### src/rtl/online_pkg.sv
// rtl/online_pkg.sv - shared digit types, FSM states and digit helpers for the on-line SD adder
//
// Purpose: common definitions for online_sd_adder_mc and online_sd_add_lane.
//   sd_digit_t  : borrow-save signed digit {plus, minus}; (1,0)=+1, (0,1)=-1, else 0
//   state_t     : frame FSM states (ACCEPT, FLUSH1, FLUSH2)
//   tw_t        : transfer/residual pair produced by the digit selection rule
//   sd_to_int   : borrow-save digit to -1/0/+1
//   int_to_sd   : -1/0/+1 to canonical borrow-save digit (never (1,1))
//   select_tw   : (t,w) selection from s_j and the look-ahead s_{j+1}
package online_pkg;

  typedef struct packed {
    logic plus;
    logic minus;
  } sd_digit_t;

  // Two look-ahead/flush steps between the last input digit and the last output digit.
  localparam int ONLINE_DELAY = 2;

  typedef enum logic [1:0] {
    ST_ACCEPT = 2'd0,
    ST_FLUSH1 = 2'd1,
    ST_FLUSH2 = 2'd2
  } state_t;

  typedef struct packed {
    logic signed [1:0] t;
    logic signed [1:0] w;
  } tw_t;

  function automatic logic signed [1:0] sd_to_int(input sd_digit_t d);
    logic signed [1:0] v;
    v = 2'sd0;
    if (d.plus && !d.minus) begin
      v = 2'sd1;
    end else if (!d.plus && d.minus) begin
      v = -2'sd1;
    end
    return v;
  endfunction

  function automatic sd_digit_t int_to_sd(input logic signed [1:0] v);
    sd_digit_t d;
    d.plus  = (v == 2'sd1);
    d.minus = (v == -2'sd1);
    return d;
  endfunction

  // s in {-2..2}; s_next decides whether a +-1 is pushed up as a transfer
  // or kept as a residual, so that w + t of the next position stays in {-1,0,1}.
  function automatic tw_t select_tw(input logic signed [2:0] s,
                                    input logic signed [2:0] s_next);
    tw_t r;
    r.t = 2'sd0;
    r.w = 2'sd0;
    if (s == 3'sd2) begin
      r.t = 2'sd1;
    end else if (s == -3'sd2) begin
      r.t = -2'sd1;
    end else if (s == 3'sd1) begin
      if (s_next >= 3'sd0) begin
        r.t = 2'sd1;
        r.w = -2'sd1;
      end else begin
        r.w = 2'sd1;
      end
    end else if (s == -3'sd1) begin
      if (s_next >= 3'sd0) begin
        r.w = -2'sd1;
      end else begin
        r.t = -2'sd1;
        r.w = 2'sd1;
      end
    end
    return r;
  endfunction

endpackage

### src/rtl/online_sd_add_lane.sv
// rtl/online_sd_add_lane.sv - one lane of the on-line SD adder: s/t/w history and z generation
//
// Purpose: forms s_j = x_j +- y_j for the digit presented in the current step,
//   resolves (t,w) of the previous digit using s_j as look-ahead and offers
//   z = w_pending + t combinationally; history advances on i_step.
// Ports:
//   clk, rst_n : clock, synchronous active-low reset
//   i_step     : shared step strobe (history advances)
//   i_first    : step carries digit 0 (sub is captured)
//   i_zero     : inject a zero digit (flush steps)
//   i_clr      : last step of the frame; history cleared instead of updated
//   i_sub      : subtract request, only meaningful with digit 0
//   i_x, i_y   : operand digits (borrow-save)
//   o_z        : result digit for this step (canonical)
module online_sd_add_lane
  import online_pkg::*;
(
  input  logic      clk,
  input  logic      rst_n,
  input  logic      i_step,
  input  logic      i_first,
  input  logic      i_zero,
  input  logic      i_clr,
  input  logic      i_sub,
  input  sd_digit_t i_x,
  input  sd_digit_t i_y,
  output sd_digit_t o_z
);

  logic signed [2:0] r_s_prev;
  logic signed [1:0] r_w_prev;
  logic              r_sub;

  logic              w_sub;
  logic signed [1:0] w_xv;
  logic signed [1:0] w_yv;
  logic signed [2:0] w_x3;
  logic signed [2:0] w_y3;
  logic signed [2:0] w_s;
  logic signed [2:0] w_zsum;
  tw_t               w_tw;

  always_comb begin
    w_sub = i_first ? i_sub : r_sub;
    w_xv  = sd_to_int(i_x);
    w_yv  = sd_to_int(i_y);
    w_x3  = {w_xv[1], w_xv};
    w_y3  = {w_yv[1], w_yv};
    w_s   = 3'sd0;
    if (!i_zero) begin
      w_s = w_sub ? (w_x3 - w_y3) : (w_x3 + w_y3);
    end
    // (t,w) of the previous digit; its look-ahead is the digit arriving now.
    // After a clear r_s_prev=0, so digit 0's step yields t=w=0 and no stale residual.
    w_tw   = select_tw(r_s_prev, w_s);
    w_zsum = {r_w_prev[1], r_w_prev} + {w_tw.t[1], w_tw.t};
    o_z    = int_to_sd(w_zsum[1:0]);
  end

  always_ff @(posedge clk) begin
    if (!rst_n) begin
      r_s_prev <= '0;
      r_w_prev <= '0;
      r_sub    <= 1'b0;
    end else if (i_step) begin
      if (i_clr) begin
        r_s_prev <= '0;
        r_w_prev <= '0;
        r_sub    <= 1'b0;
      end else begin
        r_s_prev <= w_s;
        r_w_prev <= w_tw.w;
        r_sub    <= w_sub;
      end
    end
  end

endmodule

### src/rtl/online_sd_adder_mc.sv
// rtl/online_sd_adder_mc.sv - multi-lane framed on-line SD adder/subtractor, on-line delay 2
//
// Purpose: LANES independent MSD-first signed-digit adders sharing one valid/ready
//   handshake; each DIGITS-digit frame yields DIGITS+1 result digits.
// Ports:
//   clk, rst_n          : clock, synchronous active-low reset
//   in_valid, in_ready  : input digit handshake (digit j of every lane)
//   sub                 : per-lane subtract, captured with digit 0
//   x_plus/x_minus      : per-lane x digit (borrow-save)
//   y_plus/y_minus      : per-lane y digit (borrow-save)
//   out_valid, out_ready: output digit handshake
//   z_plus/z_minus      : per-lane canonical result digit
//   out_first, out_last : mark z_0 and z_DIGITS
//   busy                : frame in progress or output pending
module online_sd_adder_mc
  import online_pkg::*;
#(
  parameter int LANES  = 1,
  parameter int DIGITS = 8
) (
  input  logic             clk,
  input  logic             rst_n,
  input  logic             in_valid,
  output logic             in_ready,
  input  logic [LANES-1:0] sub,
  input  logic [LANES-1:0] x_plus,
  input  logic [LANES-1:0] x_minus,
  input  logic [LANES-1:0] y_plus,
  input  logic [LANES-1:0] y_minus,
  output logic             out_valid,
  input  logic             out_ready,
  output logic [LANES-1:0] z_plus,
  output logic [LANES-1:0] z_minus,
  output logic             out_first,
  output logic             out_last,
  output logic             busy
);

  localparam int            CW     = $clog2(DIGITS + 1);
  localparam logic [CW-1:0] LAST_C = CW'(DIGITS - 1);
  localparam logic [CW-1:0] ONE_C  = CW'(1);

  state_t           r_state;
  logic [CW-1:0]    r_cnt;
  logic             r_out_valid;
  logic [LANES-1:0] r_z_plus;
  logic [LANES-1:0] r_z_minus;
  logic             r_out_first;
  logic             r_out_last;

  state_t           w_state_nxt;
  logic [CW-1:0]    w_cnt_nxt;
  logic             w_slot_free;
  logic             w_in_ready;
  logic             w_step;
  logic             w_load;
  logic             w_first;
  logic             w_last;
  logic             w_clr;
  logic             w_zero;
  logic             w_dig0;
  logic [LANES-1:0] w_z_plus;
  logic [LANES-1:0] w_z_minus;

  always_ff @(posedge clk) begin
    if (!rst_n) begin
      r_state <= ST_ACCEPT;
      r_cnt   <= '0;
    end else begin
      r_state <= w_state_nxt;
      r_cnt   <= w_cnt_nxt;
    end
  end

  always_comb begin
    w_state_nxt = r_state;
    w_cnt_nxt   = r_cnt;
    w_slot_free = !r_out_valid || out_ready;
    w_in_ready  = 1'b0;
    w_step      = 1'b0;
    w_load      = 1'b0;
    w_first     = 1'b0;
    w_last      = 1'b0;
    w_clr       = 1'b0;
    w_zero      = 1'b0;
    w_dig0      = 1'b0;
    case (r_state)
      ST_ACCEPT: begin
        w_in_ready = w_slot_free;
        w_step     = in_valid && w_slot_free;
        w_dig0     = (r_cnt == '0);
        // Digit 0 only primes the history; digit c produces z_{c-1}.
        w_load     = w_step && (r_cnt != '0);
        w_first    = (r_cnt == ONE_C);
        if (w_step) begin
          if (r_cnt == LAST_C) begin
            w_cnt_nxt   = '0;
            w_state_nxt = ST_FLUSH1;
          end else begin
            w_cnt_nxt = r_cnt + ONE_C;
          end
        end
      end
      ST_FLUSH1: begin
        w_zero = 1'b1;
        w_step = w_slot_free;
        w_load = w_step;
        if (w_step) begin
          w_state_nxt = ST_FLUSH2;
        end
      end
      ST_FLUSH2: begin
        w_zero = 1'b1;
        w_step = w_slot_free;
        w_load = w_step;
        w_last = 1'b1;
        w_clr  = w_step;
        if (w_step) begin
          w_state_nxt = ST_ACCEPT;
        end
      end
      default: begin
        w_state_nxt = ST_ACCEPT;
        w_cnt_nxt   = '0;
      end
    endcase
  end

  for (genvar l = 0; l < LANES; l++) begin : g_lane
    sd_digit_t w_zl;

    online_sd_add_lane u_lane (
      .clk     (clk),
      .rst_n   (rst_n),
      .i_step  (w_step),
      .i_first (w_dig0),
      .i_zero  (w_zero),
      .i_clr   (w_clr),
      .i_sub   (sub[l]),
      .i_x     (sd_digit_t'({x_plus[l], x_minus[l]})),
      .i_y     (sd_digit_t'({y_plus[l], y_minus[l]})),
      .o_z     (w_zl)
    );

    assign w_z_plus[l]  = w_zl.plus;
    assign w_z_minus[l] = w_zl.minus;
  end

  // A load in the same cycle as a consume replaces the digit and keeps valid high.
  always_ff @(posedge clk) begin
    if (!rst_n) begin
      r_out_valid <= 1'b0;
      r_z_plus    <= '0;
      r_z_minus   <= '0;
      r_out_first <= 1'b0;
      r_out_last  <= 1'b0;
    end else if (w_load) begin
      r_out_valid <= 1'b1;
      r_z_plus    <= w_z_plus;
      r_z_minus   <= w_z_minus;
      r_out_first <= w_first;
      r_out_last  <= w_last;
    end else if (out_ready) begin
      r_out_valid <= 1'b0;
    end
  end

  assign in_ready  = w_in_ready;
  assign out_valid = r_out_valid;
  assign z_plus    = r_z_plus;
  assign z_minus   = r_z_minus;
  assign out_first = r_out_first;
  assign out_last  = r_out_last;
  assign busy      = (r_cnt != '0) || (r_state != ST_ACCEPT) || r_out_valid;

endmodule

### config.mk
export PLATFORM = ihp-sg13g2
export DESIGN_NAME = online_sd_adder_mc
export DESIGN_NICKNAME = d
export VERILOG_FILES = /design/src/rtl/online_pkg.sv /design/src/rtl/online_sd_add_lane.sv /design/src/rtl/online_sd_adder_mc.sv
export SDC_FILE = /design/constraint.sdc
export NUM_CORES = 1
export LEC_CHECK = 0
export ABC_AREA = 0
export ABC_CLOCK_PERIOD_IN_PS = 3230
export BUFFER_PORTS_ARGS = -buffer_cell sg13g2_buf_2
export CAP_MARGIN = 30
export CORE_AREA = 17 17 80 83
export CTS_CLUSTER_DIAMETER = 40
export DETAILED_ROUTE_END_ITERATION = 10
export DIE_AREA = 0 0 97 100
export PLACE_DENSITY = 0.72
export SLEW_MARGIN = 10
export SYNTH_ARGS = -nofsm -noshare
export SYNTH_HDL_FRONTEND = slang
export SYNTH_HIERARCHICAL = 1
export SYNTH_SLANG_ARGS = --single-unit
### constraint.sdc
create_clock -name clk -period 3.23 [get_ports clk]
set_input_delay 0.323 -clock clk [delete_from_list [all_inputs] [get_ports clk]]
set_output_delay 0.323 -clock clk [all_outputs]
set_load 0.1 [all_outputs]
### ihp-sg13g2_excerpts/config.mk
# Some lines of ihp-sg13g2/config.mk
# The design's config.mk overrides what is set with ?=.
export DONT_USE_CELLS += \
sg13g2_lgcp_1 \
sg13g2_sighold \
sg13g2_slgcp_1 \
sg13g2_dfrbp_2
export IO_PLACER_V ?= Metal2
export IO_PLACER_H ?= Metal3
export MIN_ROUTING_LAYER    ?= Metal2
export MAX_ROUTING_LAYER    ?= Metal5
### ihp-sg13g2_excerpts/tech.lef
# Some lines of ihp-sg13g2/lef/sg13g2_tech.lef
LAYER Metal2
  TYPE ROUTING ;
  DIRECTION VERTICAL ;
  PITCH 0.48 ;
  WIDTH 0.20 ;
END Metal2
LAYER Metal3
  TYPE ROUTING ;
  DIRECTION HORIZONTAL ;
  PITCH 0.42 ;
  WIDTH 0.20 ;
END Metal3
LAYER Metal4
  TYPE ROUTING ;
  DIRECTION VERTICAL ;
  PITCH 0.48 ;
  WIDTH 0.20 ;
END Metal4
LAYER Metal5
  TYPE ROUTING ;
  DIRECTION HORIZONTAL ;
  PITCH 0.42 ;
  WIDTH 0.20 ;
END Metal5
# Some lines of ihp-sg13g2/lef/sg13g2_stdcell.lef
SITE CoreSite
  CLASS CORE ;
  SIZE 0.48 BY 3.78 ;
END CoreSite
### ihp-sg13g2_excerpts/setRC.tcl
# Some lines of ihp-sg13g2/setRC.tcl
# Resistance in kohm and capacitance in pF, per um of wire. Final timing uses extracted values instead.
set_layer_rc -layer Metal2 -resistance 2.53519E-03 -capacitance 1.69121E-04
set_layer_rc -layer Metal3 -resistance 1.54329E-03 -capacitance 1.82832E-04
set_layer_rc -layer Metal4 -resistance 6.31424E-04 -capacitance 1.66454E-04
set_layer_rc -layer Metal5 -resistance 6.84051E-04 -capacitance 8.57431E-05
set_wire_rc -signal -resistance 2.07259E-03 -capacitance 1.73072E-04
set_wire_rc -clock -resistance 2.48603E-03 -capacitance 1.44812E-04
### ihp-sg13g2_excerpts/cells.lib
/* Excerpt of the cell library that the flow read, with its values unchanged. Cells: for some kinds
   of gate, the type with the most instances after synthesis of the first run. It also covers part
   of the worst setup path after synthesis of the first run. Delay tables are given for some arcs of
   that path, cut to the rows and columns near its slews and loads. Where several tables fit an
   arc's edges, the slowest sets its delay; tables that set no delay on this path are left out.
   Everything else is left out. */
/* ihp-sg13g2/lib/sg13g2_stdcell_typ_1p20V_25C.lib */
library (sg13g2_stdcell_typ_1p20V_25C) {
  delay_model : table_lookup;
  capacitive_load_unit (1,pf);
  leakage_power_unit : "1pW";
  time_unit : "1ns";
  voltage_unit : "1V";
  nom_temperature : 25;
  nom_voltage : 1.2;
  operating_conditions (sg13g2_stdcell_typ_1p20V_25C) {
    process : 1;
    temperature : 25;
    voltage : 1.2;
  }
  lu_table_template (TIMING_DELAY_7x7ds1) {
    variable_1 : input_net_transition;
    variable_2 : total_output_net_capacitance;
  }
  cell (sg13g2_a21o_1) {
    area : 12.7008;
    pin (X) {
      direction : "output";
      function : "((A1*A2)+B1)";
      timing () {
        related_pin : "A2";
        timing_sense : positive_unate;
        timing_type : combinational;
        when : "!B1";
        cell_fall (TIMING_DELAY_7x7ds1) {
          index_1 ("0.0186, 0.0966");
          index_2 ("0.001, 0.0234, 0.039");
          values ( \
            "0.100553, 0.165033, 0.201213", \
            "0.131804, 0.196942, 0.23306" \
          );
        }
      }
    }
    pin (A1) {
      direction : "input";
      capacitance : 0.00271758;
    }
    pin (A2) {
      direction : "input";
      capacitance : 0.00280734;
    }
    pin (B1) {
      direction : "input";
      capacitance : 0.00263163;
    }
  }
  cell (sg13g2_and2_1) {
    area : 9.072;
    cell_leakage_power : 137.61;
    pin (X) {
      direction : "output";
      function : "(A*B)";
      timing () {
        related_pin : "A";
        timing_sense : positive_unate;
        timing_type : combinational;
        cell_fall (TIMING_DELAY_7x7ds1) {
          index_1 ("0.0186, 0.0966");
          index_2 ("0.001, 0.0234");
          values ( \
            "0.0563805, 0.112298", \
            "0.0899375, 0.147249" \
          );
        }
      }
    }
    pin (A) {
      direction : "input";
      capacitance : 0.00254256;
    }
    pin (B) {
      direction : "input";
      capacitance : 0.00253612;
    }
  }
  cell (sg13g2_buf_2) {
    area : 9.072;
    pin (X) {
      direction : "output";
      function : "A";
      timing () {
        related_pin : "A";
        timing_sense : positive_unate;
        timing_type : combinational;
        cell_fall (TIMING_DELAY_7x7ds1) {
          index_1 ("0.0186, 0.0966, 0.174");
          index_2 ("0.001, 0.0468");
          values ( \
            "0.0610477, 0.122568", \
            "0.0973287, 0.160149", \
            "0.121182, 0.185907" \
          );
        }
      }
    }
    pin (A) {
      direction : "input";
      capacitance : 0.00261926;
    }
  }
  cell (sg13g2_dfrbpq_1) {
    area : 48.9888;
    cell_leakage_power : 510.516;
    pin (Q) {
      direction : "output";
      function : "IQ";
      timing () {
        related_pin : "CLK";
        timing_sense : non_unate;
        timing_type : rising_edge;
        cell_fall (TIMING_DELAY_7x7ds1) {
          index_1 ("0.0186, 0.0966");
          index_2 ("0.001, 0.0234");
          values ( \
            "0.154285, 0.209118", \
            "0.191894, 0.246853" \
          );
        }
      }
    }
    pin (CLK) {
      direction : "input";
      capacitance : 0.00276968;
    }
    pin (D) {
      direction : "input";
      capacitance : 0.00141962;
    }
    pin (RESET_B) {
      direction : "input";
      capacitance : 0.00508666;
    }
    ff (IQ,IQN) {
      clear : "RESET_B'";
      clocked_on : "CLK";
      next_state : "D";
    }
  }
  cell (sg13g2_mux2_1) {
    area : 18.144;
    pin (X) {
      direction : "output";
      function : "(!S*A0)+(S*A1)";
      timing () {
        related_pin : "S";
        timing_sense : positive_unate;
        timing_type : combinational;
        when : "(!A0 * A1)";
        cell_fall (TIMING_DELAY_7x7ds1) {
          index_1 ("0.0186, 0.0966");
          index_2 ("0.001, 0.0234, 0.039");
          values ( \
            "0.108231, 0.174103, 0.210186", \
            "0.13872, 0.20482, 0.241274" \
          );
        }
      }
    }
    pin (A0) {
      direction : "input";
      capacitance : 0.00278055;
    }
    pin (A1) {
      direction : "input";
      capacitance : 0.00288461;
    }
    pin (S) {
      direction : "input";
      capacitance : 0.00505031;
    }
  }
  cell (sg13g2_nand2_1) {
    area : 7.2576;
    cell_leakage_power : 81.2456;
    pin (Y) {
      direction : "output";
      function : "!(A*B)";
      timing () {
        related_pin : "A";
        timing_sense : negative_unate;
        timing_type : combinational;
        cell_fall (TIMING_DELAY_7x7ds1) {
          index_1 ("0.0186, 0.0966");
          index_2 ("0.001, 0.0234, 0.039");
          values ( \
            "0.0301493, 0.124142, 0.187883", \
            "0.0529312, 0.165599, 0.230177" \
          );
        }
      }
    }
    pin (A) {
      direction : "input";
      capacitance : 0.00288593;
    }
    pin (B) {
      direction : "input";
      capacitance : 0.00297812;
    }
  }
  cell (sg13g2_nor2_1) {
    area : 7.2576;
    pin (Y) {
      direction : "output";
      function : "!(A+B)";
      timing () {
        related_pin : "B";
        timing_sense : negative_unate;
        timing_type : combinational;
        cell_rise (TIMING_DELAY_7x7ds1) {
          index_1 ("0.0186, 0.0966, 0.174");
          index_2 ("0.001, 0.0234, 0.039");
          values ( \
            "0.0354437, 0.167884, 0.257977", \
            "0.0583183, 0.203188, 0.293381", \
            "0.0706742, 0.236449, 0.327929" \
          );
        }
      }
    }
    pin (A) {
      direction : "input";
      capacitance : 0.00304068;
    }
    pin (B) {
      direction : "input";
      capacitance : 0.00291906;
    }
  }
  cell (sg13g2_o21ai_1) {
    area : 9.072;
    cell_leakage_power : 126.64;
    pin (Y) {
      direction : "output";
      function : "!((A1+A2)*B1)";
    }
    pin (A1) {
      direction : "input";
      capacitance : 0.00337155;
    }
    pin (A2) {
      direction : "input";
      capacitance : 0.0033406;
    }
    pin (B1) {
      direction : "input";
      capacitance : 0.00320963;
    }
  }
}
* Word level (Yosys, flattened, before mapping)
Cells that the tools add are included.
Cells by class: eq/ne operators 14, muxes and demuxes 37, reductions and logical operators 22, bitwise gates (word level) 1, magnitude comparators 1, add/subtract/negate cells 4
Operators by type and width (number):
- $mux W2 | 15
- $mux W4 | 4
- $mux W1 | 11
- $mux W3 | 3
- $ne A2 B2 Y1 const B | 4
- $pmux W4 S2 | 1
- $eq A3 B2 Y1 const B | 2
- $logic_and A1 B1 Y1 | 6
- $pmux W2 S3 | 1
- $logic_not A1 Y1 | 5
- $add A4 B1 Y4 const B | 1
- $eq A2 B1 Y1 const B | 2
- $eq A2 B2 Y1 const B | 2
- $eq A4 B1 Y1 const B | 1
- $eq A4 B3 Y1 const B | 1
- $logic_not A4 Y1 | 1
- $pmux W1 S2 | 2
- $reduce_and A4 Y1 | 1
- $reduce_bool A2 Y1 | 2
- $reduce_bool A4 Y1 | 1
- $add A2 B2 Y3 | 1
- $eq A3 B1 Y1 const B | 1
- $eq A3 B3 Y1 const B | 1
- $ge A3 B1 Y1 const B | 1
- 7 further kinds | 9
Word-level totals: word-level logic and storage cells 89, bits of input ports 9, bits in registers 17, output and inout bits 7

* Longest topological paths before layout
Gate-level depths: netlist of the first run.
word-level depth 15, gate-level depth with buffers 12, mapped depth without buffers 11

* Hierarchy
The synthesis of the first run kept the hierarchy.
Modules (own cells, without submodules):
- online_sd_adder_mc | area an instance 1219.2 um2, seq. area each 538.9 um2, cells each 78, instances 1
- online_sd_add_lane | area an instance 883.4 um2, seq. area each 293.9 um2, cells each 61, instances 1

* Least setup slack after synthesis of the first run
No wires, ideal clock.
path kind flip-flop to flip-flop, start point reg r_state[0], end point reg r_z_plus, in the netlist z_plus, data required time 3.108 ns, stages on the path, launching flop included 13, path slack 1.569 ns, arrival time 1.539 ns, clock period less this slack 1.661 ns, setup time 0.122 ns, path buffers 1, cells stage by stage dfrbpq_1 buf_2 nor2_1 nand2_1 nor2_1 mux2_2 mux2_1 a21o_1 a221oi_1 o21ai_1 mux2_1 and2_1 mux2_1
RTL lines:
- from (decl) | line online_sd_adder_mc.sv:43 | state_t r_state;
- from (signal assigned) | line online_sd_adder_mc.sv:70 | r_state <= w_state_nxt;
- to (signal assigned) | line online_sd_adder_mc.sv:159 | r_z_plus <= w_z_plus;
- to (decl) | line online_sd_adder_mc.sv:46 | logic [LANES-1:0] r_z_plus;

* Cells and area after synthesis of the first run, for the excerpt's cell types
Cells by type:
- dfrbpq_1 | number 17, area of all instances 832.8 um2
- nand2_1 | number 12, area of all instances 87.1 um2
- and2_1 | number 10, area of all instances 90.7 um2
- o21ai_1 | number 8, area of all instances 72.6 um2
- nor2_1 | number 8, area of all instances 58.1 um2
- mux2_1 | number 6, area of all instances 108.9 um2
- a21o_1 | number 2, area of all instances 25.4 um2
- buf_2 | number 1, area of all instances 9.1 um2
- other types (26) | number 75, area of all instances 818.0 um2
- total | number 139, area of all instances 2102.6 um2

* Worst setup path after synthesis of the first run, arc by arc
No wires, ideal clock.
Start of the path: path kind flip-flop to flip-flop, launch clock arrival 0.0000 ns
Arc by arc:
- dfrbpq_1 | pins CLK->Q, edges rise->fall, input transition 0.0000 ns, fanout 4, output load 0.0159 pF, arc delay 0.1817 ns, output arrival 0.1817 ns
- buf_2 | pins A->X, edges fall->fall, input transition 0.0571 ns, fanout 10, output load 0.0271 pF, arc delay 0.1144 ns, output arrival 0.2961 ns
- nor2_1 | pins B->Y, edges fall->rise, input transition 0.0543 ns, fanout 3, output load 0.0085 pF, arc delay 0.0922 ns, output arrival 0.3883 ns
- nand2_1 | pins A->Y, edges rise->fall, input transition 0.0930 ns, fanout 2, output load 0.0057 pF, arc delay 0.0752 ns, output arrival 0.4635 ns
- nor2_1 | pins B->Y, edges fall->rise, input transition 0.0571 ns, fanout 2, output load 0.0082 pF, arc delay 0.0915 ns, output arrival 0.5550 ns
- mux2_2 | pins S->X, edges rise->fall, input transition 0.0914 ns, fanout 4, output load 0.0139 pF, arc delay 0.2132 ns, output arrival 0.7682 ns
- mux2_1 | pins S->X, edges fall->fall, input transition 0.0528 ns, fanout 3, output load 0.0116 pF, arc delay 0.1528 ns, output arrival 0.9210 ns
- a21o_1 | pins A2->X, edges fall->fall, input transition 0.0596 ns, fanout 2, output load 0.0058 pF, arc delay 0.1310 ns, output arrival 1.0520 ns
- a221oi_1 | pins B1->Y, edges fall->rise, input transition 0.0360 ns, fanout 1, output load 0.0033 pF, arc delay 0.1221 ns, output arrival 1.1741 ns
- o21ai_1 | pins B1->Y, edges rise->fall, input transition 0.1124 ns, fanout 2, output load 0.0056 pF, arc delay 0.0777 ns, output arrival 1.2518 ns
- mux2_1 | pins A0->X, edges fall->fall, input transition 0.0603 ns, fanout 1, output load 0.0025 pF, arc delay 0.1192 ns, output arrival 1.3711 ns
- and2_1 | pins A->X, edges fall->fall, input transition 0.0347 ns, fanout 1, output load 0.0028 pF, arc delay 0.0679 ns, output arrival 1.4390 ns
- mux2_1 | pins A1->X, edges fall->fall, input transition 0.0226 ns, fanout 1, output load 0.0014 pF, arc delay 0.1000 ns, output arrival 1.5391 ns
End of the path: arrival time 1.5391 ns, data required time 3.1083 ns, path slack 1.5693 ns

==> results of run 1 <==
[cell families after synthesis]
| logic type | after synthesis | share of synthesized area (%) |
|---|---|---|
| and+or+nand+nor | 72 | 33.48 |
| AOI/OAI and AO/OA | 26 | 12.67 |
| DFF | 17 | 39.61 |
| buffers and inverters | 10 | 3.711 |
| muxes | 8 | 7.076 |
| xor gates and xnor gates | 4 | 2.761 |
| other | 2 | 0.6903 |
[worst paths after layout]
check	cells after the start	slack, ps	from	endpoint
worst max-delay path	11	1430	r_cnt[1]	z_minus
worst min-delay path	2	310	out_last	out_last
worst max register to register	11	1430	r_cnt[1]	z_minus
worst min register to register	2	310	out_last	out_last
[stage by stage]
step                      cells  worst slack, ps  hold WS (ps)  util (%)  total power [mW]
final                       178             1426         308.9     63.56            0.4632
after global routing        178             1336         313.5     63.56            0.4837
after CTS                   178             1435         310.7     63.56            0.4654
after detailed placement    170             1450         292.2     61.92            0.3836
after global placement      170             1528         284.8     61.92            0.3823
after floorplan             154             1569         283.0         -            0.3657
[cell type report]
class	count	area, um^2
sequential	17	832.8
clock inverter	3	16.33
fill	209	1375
inverter	7	38.10
tie	17	123.4
clock buffer	5	45.36
multi-input combinational	110	1178
timing repair buffer	19	165.1
[state kept, by name (all words and copies together), names as in the netlist]
name	flops
g_lane.u_lane/r_s_prev	3
g_lane.u_lane/r_sub	1
g_lane.u_lane/r_w_prev	2
out_first	1
out_last	1
out_valid	1
r_cnt	4
r_state	2
z_minus	1
z_plus	1
[power by group]
part           internal (mW)  switching, mW  total [mW]
registers              0.294        0.00697       0.301
clock network         0.0335         0.0502      0.0837
logic                 0.0322         0.0463      0.0785
[cells in the final DEF, fill, tap and decap left out, types with 3 or more instances in the layout]
cell type and instances:
and2_1 10, nor2_1 8, nand3b_1 3, buf_1 4
a22oi_1 7, tiehi 17, inv_1 10, dfrbpq_1 17
nand2_1 12, nand3_1 3, mux2_1 6, nor3_1 6
a21oi_1 7, nor2b_1 5, buf_2 20, o21ai_1 8
nand2b_1 6, nor2b_2 5, nor4_1 4
[metal layers]
metal	part of all wire, %	up-vias
Metal4	4.1	0
Metal5	0	-
Metal3	37	42
Metal1	-	562
Metal2	59	449
[worst min-delay path, stage by stage (launching register included)]
cell      delay, ps
dfrbpq_1        190
nand2_1          40
o21ai_1          50
==> impl_metrics.json, run 1 <==
{
  "start_util_pct": 55.72,
  "firstDrtPassIters": 4,
  "vdd_drop_max_mv": 1.292,
  "yosysSeqAreaShare_pct": 39.61,
  "syn_inst": 139,
  "drv_fanout": 0,
  "grt_max_degree": 9,
  "post_drt_wl_per_cell_um": 20.20,
  "place_area_mm2": 0.002337,
  "ys_ff_latch": 17,
  "dieArea_mm2": 0.009700,
  "drive_above_1_share_pct": 17.98,
  "cts_buffers": 5,
  "max_slew.worst_pin.slew_ps": 292.1,
  "grt-ovfl-total": 0,
  "core_mm2": 0.003774,
  "cts_resized": 0,
  "path_clk_slew_ps": 60,
  "slew_headroom_pct": 88.35,
  "stdcell_area_mm2": 0.002399,
  "grtUsageTotal_pct": 5.717,
  "cts_htree_levels": 2,
  "cts_sinks": 17,
  "path_class": "register to register",
  "status": "completed",
  "first_global_vias": 1022,
  "finalSetupViolations": 0,
  "final.period_utilization_pct": 55.86,
  "num_tap_cells": 0,
  "grt.metal4_usage_pct": 0,
  "clock-skew-final_ps": 1.381,
  "arrival_ps": 1890,
  "antenna_cells": 0,
  "synth_area_leaders": "dfrbpq_1 (40%), mux2_1 (5.2%), and2_1 (4.3%)",
  "antenna_left": 0,
  "via_count": 1053,
  "nets": 186,
  "finalHoldViolCount": 0,
  "io_buffers": 15,
  "cts_hold_buf": 0,
  "metal4_length_um": 146,
  "yosys.area.top_type": "dfrbpq_1",
  "synth_area_mm2": 0.002103,
  "yosys_warnings": 4,
  "maxClockFrequency_ghz": 0.5542,
  "postCtsSetupRepairBufs": 0,
  "synth_commonest_cells": "dfrbpq_1 (17), nand2_1 (12), and2_1 (10), nor2_1 (8), o21ai_1 (8)",
  "p_leak_nw": 94.50,
  "yosys.area.top_type_share_pct": 39.61,
  "path_cells": "nor3_1 > nand2_1 > nor2_1 > mux2_2 > mux2_1 > a21o_1 > a221oi_1 > o21ai_1 > mux2_1 > and2_1 > mux2_1",
  "use_metal2_pct": 17.26,
  "slowest_stage": "dfrbpq_1",
  "design.portCount": 16,
  "areaGrowthSynthToFinish_pct": 14.06,
  "wl_metal2_mm": 2.131,
  "cp-start-kind": "register",
  "cap_violations": 0,
  "std_cell_rows": 16,
  "power_density_mw_per_mm2": 193.1,
  "synth_flop_cell": "dfrbpq_1",
  "drc": 0,
  "gp_congestion": 0.4649,
  "cts_buffer_depth": 2,
  "crit_fanout": 7,
  "synth.most_common_cell": "dfrbpq_1",
  "path_buf_inv": 0,
  "fp.dieH_um": 100,
  "wirelength_mm": 3.596,
  "slew_viol_final": 0,
  "syn_area_per_cell_um2": 15.13,
  "finalCriticalPeriod_ps": 1804,
  "busiest_layer": "Metal2",
  "ys_types": 34,
  "cts_tree": "done",
  "antenna_found_initial": 0,
  "die_w_um": 97,
  "root_buffer": "buf_2",
  "rsz0062_at_grt": "false",
  "grt_pass1_wl_mm": 5.868,
  "critPathTopFamily": "multiplexers",
  "dr_wl_metal3_mm": 1.318,
  "clock_latency_ps": 190,
  "drt_iter0_drc": 81,
  "cp.required_ps": 3310,
  "dp_hpwl_mm": 2.811,
  "path_common_cell": "mux2_1",
  "cpPeakStageDelay_ps": 240,
  "via_per_inst": 5.916,
  "end_kind": "register",
  "globalRoutemetal3Util_pct": 7.178,
  "hp-class": "register to register",
  "tns_ps": 0
}
Power figures use the tool's default switching activity.
==> run 2: changes to the inputs <==
--- a/config.mk
+++ b/config.mk
@@ -5,15 +5,15 @@
 export SDC_FILE = /design/constraint.sdc
 export NUM_CORES = 1
 export LEC_CHECK = 0
-export ABC_AREA = 0
-export ABC_CLOCK_PERIOD_IN_PS = 3230
+export ABC_AREA = 1
+export ABC_CLOCK_PERIOD_IN_PS = 1600
 export BUFFER_PORTS_ARGS = -buffer_cell sg13g2_buf_2
 export CAP_MARGIN = 30
-export CORE_AREA = 17 17 80 83
+export CORE_MARGIN = 17
+export CORE_UTILIZATION = 52
 export CTS_CLUSTER_DIAMETER = 40
 export DETAILED_ROUTE_END_ITERATION = 10
-export DIE_AREA = 0 0 97 100
-export PLACE_DENSITY = 0.72
+export PLACE_DENSITY = 0.73
 export SLEW_MARGIN = 10
 export SYNTH_ARGS = -nofsm -noshare
 export SYNTH_HDL_FRONTEND = slang
==> constraint.sdc (replaced) <==
create_clock -name clk -period 1.6 [get_ports clk]
set_input_delay 0.16 -clock clk [delete_from_list [all_inputs] [get_ports clk]]
set_output_delay 0.16 -clock clk [all_outputs]
set_load 0.1 [all_outputs]
==> run 2 against run 1 <==
Against the previous run: critical path depth is 6 higher; non-clock buffer count grew 1; sequential share of layout area up 0.15 points; register-to-register slack got worse by 1300 ps; utilization grew 0.64 points; worst setup slack worse by 1300 ps; via count fell by 5.4%; maximum frequency increased by 19%; global-route usage fell by 0.36 points; critical path type unchanged; critical endpoint unchanged; largest power group is now combinational cells.
==> impl_metrics.json, run 2 <==
{
  "drt_iter0_drc": 73,
  "start_util_pct": 54.17,
  "core_mm2": 0.003745,
  "setup_ws_ps": 85.71,
  "vdd_drop_max_mv": 5.963,
  "io_buffers": 15,
  "hp-class": "input port to register",
  "cts_htree_levels": 2,
  "slew_headroom_pct": 91.40,
  "via_count": 996,
  "yosys.area.top_type_share_pct": 41.06,
  "finalSetupViolations": 0,
  "crit_fanout": 3,
  "synth.most_common_cell": "nand2_1",
  "rsz0062_at_grt": "true",
  "largest_reg_flops": 4,
  "num_tap_cells": 0,
  "synth_flop_cell": "dfrbpq_1",
  "power_mw": 1.914,
  "drive_above_1_share_pct": 30.26,
  "path_buf_inv": 1,
  "r2r_slack_ps": 90,
  "antenna_cells": 0,
  "synth_area_leaders": "dfrbpq_1 (41%), nand2_1 (7.9%), nor2_1 (6.8%)",
  "p_leak_nw": 92.29,
  "arrival_ps": 1590,
  "power_density_mw_per_mm2": 796.3,
  "end_kind": "register",
  "startpoint": "r_cnt[1]",
  "synth_area_mm2": 0.002028,
  "clock-skew-final_ps": 6.920,
  "firstDrtPassIters": 4,
  "dp_slack_ps": 10.23,
  "slowest_stage": "dfrbpq_2",
  "fillCellCount": 212,
  "r2r_end": "z_minus",
  "cts_sinks": 17,
  "reg_top3": "r_cnt (4), g_lane.u_lane/r_s_prev (3)",
  "finalHoldViolCount": 0,
  "yosys.area.top_type": "dfrbpq_1",
  "max_slew.worst_pin.slew_ps": 215.6,
  "first_global_vias": 970,
  "dp_hpwl_mm": 2.578,
  "antenna_left": 0,
  "final.period_utilization_pct": 94.64,
  "ys_ff_latch": 17,
  "grt_pass1_wl_mm": 5.320,
  "areaGrowthSynthToFinish_pct": 18.52,
  "synth_commonest_cells": "nand2_1 (22), nor2_1 (19), dfrbpq_1 (17), inv_1 (17), a21oi_1 (12)",
  "synthXorXnorAreaFrac_pct": 4.294,
  "r2r-start": "r_cnt[1]",
  "cts_buffers": 5,
  "yosysSeqAreaShare_pct": 41.06,
  "path_cells": "nor3_2 > nand2b_1 > nor2_2 > inv_2 > nand2_2 > nand2_2 > nand2_2 > nand3_1 > a21oi_2 > nor3_2 > nor2b_2 > nand2_2 > nand2_1 > nand2_2 > nor2b_2 > nor2_2 > nor2_2",
  "drc": 0,
  "cpPeakStageDelay_ps": 200,
  "syn_area_per_cell_um2": 13.26,
  "status": "completed",
  "regMostFlops": "r_cnt",
  "path_class": "register to register",
  "crit_end": "z_minus",
  "root_buffer": "buf_2",
  "final_cell_mix": "nand2_1 (21), buf_2 (20), inv_1 (19)",
  "post_drt_wl_per_cell_um": 16.75,
  "cts_buffer_depth": 2,
  "wirelength_mm": 3.266,
  "yosys.area_share.simple_pct": 38.28,
  "slew_viol_final": 0,
  "via_per_inst": 5.108,
  "clock_latency_ps": 190,
  "antenna_found_initial": 0,
  "nets": 203,
  "path_common_cell": "nand2_2",
  "syn_inst": 153,
  "synth-compound-area-share_pct": 9.029,
  "std_cell_rows": 16,
  "rr_worst_depth": 17,
  "yosys_warnings": 4,
  "dieArea_mm2": 0.009304,
  "cts_tree": "done",
  "gp_congestion": 0.4697,
  "cp.required_ps": 1680,
  "drv_fanout": 0,
  "layout.cells.most_common": "nand2_1",
  "synth_comb_area_leader": "simple AND/OR/NAND/NOR gates",
  "fp.dieH_um": 96.46,
  "cap_violations": 0,
  "cp-start-kind": "register",
  "synthMuxAreaShare_pct": 0,
  "ys_types": 25,
  "finalCriticalPeriod_ps": 1514,
  "grt_max_degree": 9,
  "worstSetupPathDepth": 17,
  "cts_hold_buf": 0,
  "fin_util_pct": 64.20,
  "grtUsageTotal_pct": 5.353,
  "design.portCount": 16,
  "critPathTopFamily": "simple AND/OR/NAND/NOR gates",
  "maxClockFrequency_ghz": 0.6604,
  "die_w_um": 96.46,
  "path_clk_slew_ps": 60,
  "grt-ovfl-total": 0
}
## run 2: changes by cell type after synthesis, moves of 5 or more
cell and delta:
inv_1 +10, nor2_2 +7, nor2_1 +11, mux2_1 -6
a21oi_1 +5, nand2_2 +11, o21ai_1 -5, and2_1 -10
nand2_1 +10
## run 2: cells by family (layout without fill, tap and decap cells)
family	count (synthesis)	after routing
buffers and inverters	22	49
AO/OA/AOI/OAI	19	19
XOR/XNOR	6	6
AND/OR/NAND/NOR	87	87
flip-flops	17	17
other	2	17
## run 2: timing repair
item                       in CTS  in global routing
pin swaps                       0                 12
setup endpoints to repair       1                  2
setup buffers                   0                  4
gates resized for setup         1                 11
## run 2: worst min-delay path by stage
stage / startpoint / endpoint / slack [ps] / cells past startpoint
after floorplan: r_cnt[3] / r_cnt[3] / 260 / 2
after global placement: r_cnt[3] / r_cnt[3] / 280 / 2
after detailed placement: r_cnt[3] / r_cnt[3] / 290 / 2
after CTS: rst_n / r_state[1] / 130 / 3
after global routing: rst_n / r_state[1] / 120 / 3
final: rst_n / r_state[1] / 140 / 3
## run 2: area by class of cell
class | count | area (um^2) | share of cell area, %
tie cells | 17 | 123.4 | 5.132
repair buffers | 20 | 172.4 | 7.170
clock buffers | 5 | 45.36 | 1.887
clock inverters | 3 | 16.33 | 0.6792
inverters | 21 | 127.0 | 5.283
flip-flops and latches | 17 | 838.3 | 34.87
multi-input cells | 112 | 1081 | 44.98
## run 2: worst register-to-register path: stages (launching register included)
cell	delay (ps)
dfrbpq_2	200
nor3_2	110
nand2b_1	120
nor2_2	110
inv_2	40
nand2_2	40
nand2_2	50
nand2_2	50
nand3_1	110
a21oi_2	120
nor3_2	70
nor2b_2	70
nand2_2	50
nand2_1	40
nand2_2	70
nor2b_2	60
nor2_2	40
nor2_2	50
## run 2: metal layers
| layer | routed length [um] | GRT usage [%] |
|---|---|---|
| Metal2 | 1881 | 14.65 |
| Metal4 | 94 | 0 |
| Metal3 | 1290 | 7.726 |
| Metal5 | 0 | 0 |
## run 2: per-stage QoR
stage               instances  setup TNS, ps  cell area (um^2)  hold WS [ps]
floorplan                 168              0              2137         264.2
global placement          183              0              2272         280.3
detailed placement        183              0              2272         293.2
CTS                       191              0              2337         134.8
global route              195         -108.5              2404         124.7
finish                    195              0              2404         137.5
## run 2: power breakdown
group | switching [mW] | internal (mW) | total (mW)
Clock | 0.0997 | 0.0677 | 0.167
Combinational | 0.664 | 0.292 | 0.955
Sequential | 0.0550 | 0.737 | 0.792
==> run 3: changes to the inputs <==
--- a/config.mk
+++ b/config.mk
@@ -7,7 +7,7 @@
 export LEC_CHECK = 0
 export ABC_AREA = 1
 export ABC_CLOCK_PERIOD_IN_PS = 1600
-export BUFFER_PORTS_ARGS = -buffer_cell sg13g2_buf_2
+export BUFFER_PORTS_ARGS = -buffer_cell sg13g2_buf_1
 export CAP_MARGIN = 30
 export CORE_MARGIN = 17
 export CORE_UTILIZATION = 52
==> run 3 against run 2 <==
Against the previous run: clock-buffer cell count did not move; non-clock buffer count rose by 4; clock skew rose by 3.0 ps; worst hold slack improved by 28 ps; global-route usage rose by 0.18 points; via count rose by 1.3%; clock power barely moved; largest cell class unchanged; sequential power barely moved.
==> impl_metrics.json, run 3 (same netlist as run 2, synthesis figures left out) <==
{
  "gp_congestion": 0.4699,
  "regMostFlops": "r_cnt",
  "path_common_cell": "nor2_2",
  "start_util_pct": 54.17,
  "slew_viol_final": 0,
  "cts_hold_buf": 0,
  "critPathTopFamily": "simple AND/OR/NAND/NOR gates",
  "post_drt_wl_per_cell_um": 17.69,
  "hold_depth": 3,
  "status": "completed",
  "path_class": "register to register",
  "grt_max_degree": 9,
  "die_w_um": 96.46,
  "tns_ps": 0,
  "final.period_utilization_pct": 95.03,
  "finalHoldViolCount": 0,
  "grt_pass1_wl_mm": 5.580,
  "num_tap_cells": 0,
  "cts_tree": "done",
  "design.portCount": 16,
  "vdd_drop_max_mv": 6.233,
  "clock-skew-final_ps": 9.925,
  "grtUsageTotal_pct": 5.536,
  "cap_violations": 0,
  "slowest_stage": "dfrbpq_2",
  "maxClockFrequency_ghz": 0.6577,
  "slew_headroom_pct": 83.20,
  "io_buffers": 15,
  "r2r_end": "z_plus",
  "hp-start": "rst_n",
  "reg_top3": "r_cnt (4), g_lane.u_lane/r_s_prev (3)",
  "cts_sinks": 17,
  "hold_end": "r_state[1]",
  "grt-ovfl-total": 0,
  "power_mw": 1.914,
  "drive_above_1_share_pct": 23.12,
  "antenna_found_initial": 0,
  "cp.required_ps": 1670,
  "antenna_left": 0,
  "via_per_inst": 5.070,
  "firstDrtPassIters": 4,
  "nets": 207,
  "dp_hpwl_mm": 2.651,
  "p_leak_nw": 91.87,
  "path_clk_slew_ps": 60,
  "fillCellCount": 211,
  "wirelength_mm": 3.521,
  "crit_fanout": 3,
  "core_mm2": 0.003745,
  "final_cell_mix": "buf_1 (24), nand2_1 (20), inv_1 (19)",
  "drt_iter0_drc": 64,
  "std_cell_rows": 16,
  "dieArea_mm2": 0.009304,
  "fin_util_pct": 64.44,
  "r2r-start": "r_cnt[1]",
  "max_slew.worst_pin.slew_ps": 421.2,
  "hp-class": "input port to register",
  "finalSetupViolations": 0,
  "path_buf_inv": 1,
  "cts_htree_levels": 2,
  "rr_worst_depth": 14,
  "cp-start-kind": "register",
  "via_count": 1009,
  "arrival_ps": 1600,
  "r2r_slack_ps": 80,
  "areaGrowthSynthToFinish_pct": 18.96,
  "power_density_mw_per_mm2": 793.2,
  "root_buffer": "buf_2",
  "cts_buffers": 5,
  "layout.cells.most_common": "buf_1",
  "end_kind": "register",
  "path_cells": "nor3_2 > nand2b_1 > nor2_2 > inv_2 > nand2_2 > nand3_1 > nand3_1 > a21oi_2 > nor3_2 > nor2_2 > xnor2_1 > nor2b_2 > nor2_2 > nor2_2",
  "cts_buffer_depth": 2,
  "first_global_vias": 1030,
  "drv_fanout": 0,
  "antenna_cells": 0,
  "fp.dieH_um": 96.46,
  "largest_reg_flops": 4,
  "drc": 0,
  "cpPeakStageDelay_ps": 200,
  "finalCriticalPeriod_ps": 1521,
  "clock_latency_ps": 200
}
## run 3: cell types whose count changed in the layout (fill, tap and decap cells not counted), sizes merged
cell,previous run,this run
buf,25,29
## run 3: what timing repair did
item                       in CTS  in global routing
setup buffers                   0                  8
gates resized for setup         1                 13
setup endpoints to repair       1                  3
pin swaps                       0                 10
## run 3: routing by layer
metal / track usage, % / wire (um) / up-vias
Metal5: 0 / 0 / -
Metal4: 0 / 126 / 0
Metal3: 8.002 / 1318 / 18
Metal2: 15.13 / 2075 / 429
Metal1: - / - / 562
## run 3: worst max-delay path by stage
stage	start	end	slack, ps	cells after the start
6_report	r_cnt[1]	z_plus	80	14
5_1_grt	r_cnt[1]	z_minus	-50	14
4_1_cts	r_cnt[1]	z_plus	20	15
3_5_place_dp	r_cnt[1]	z_plus	-0.9	15
3_3_place_gp	r_cnt[1]	z_plus	100	17
2_1_floorplan	r_cnt[1]	z_minus	200	14
## run 3: worst min-delay path, cell delays in order
cell and delay [ps]:
buf_1 90, nand2_1 50, nor2b_1 30
## run 3: area by class of cell
| type | count | area (um^2) | share of cell area, % |
|---|---|---|---|
| Multi-Input combinational cell | 112 | 1089 | 45.11 |
| Sequential cell | 17 | 838.3 | 34.74 |
| Timing Repair Buffer | 24 | 174.2 | 7.218 |
| Inverter | 21 | 127.0 | 5.263 |
| Tie cell | 17 | 123.4 | 5.113 |
| Clock buffer | 5 | 45.36 | 1.880 |
| Clock inverter | 3 | 16.33 | 0.6767 |
## run 3: through the flow
| stage | instances | worst slack (ps) | hold slack [ps] | area [um^2] |
|---|---|---|---|---|
| final | 199 | 79.47 | 165.2 | 2413 |
| after global routing | 199 | -45.79 | 164.7 | 2413 |
| after CTS | 191 | 24.62 | 165.1 | 2310 |
| after detailed placement | 183 | -0.8540 | 280.8 | 2244 |
| after global placement | 183 | 96.90 | 280.0 | 2244 |
| after floorplan | 168 | 196.2 | 264.2 | 2137 |
## run 3: where the power goes
| group | total [mW] | switching [mW] | internal [mW] |
|---|---|---|---|
| Clock | 0.170 | 0.102 | 0.0677 |
| Combinational | 0.953 | 0.674 | 0.279 |
| Sequential | 0.791 | 0.0551 | 0.736 |
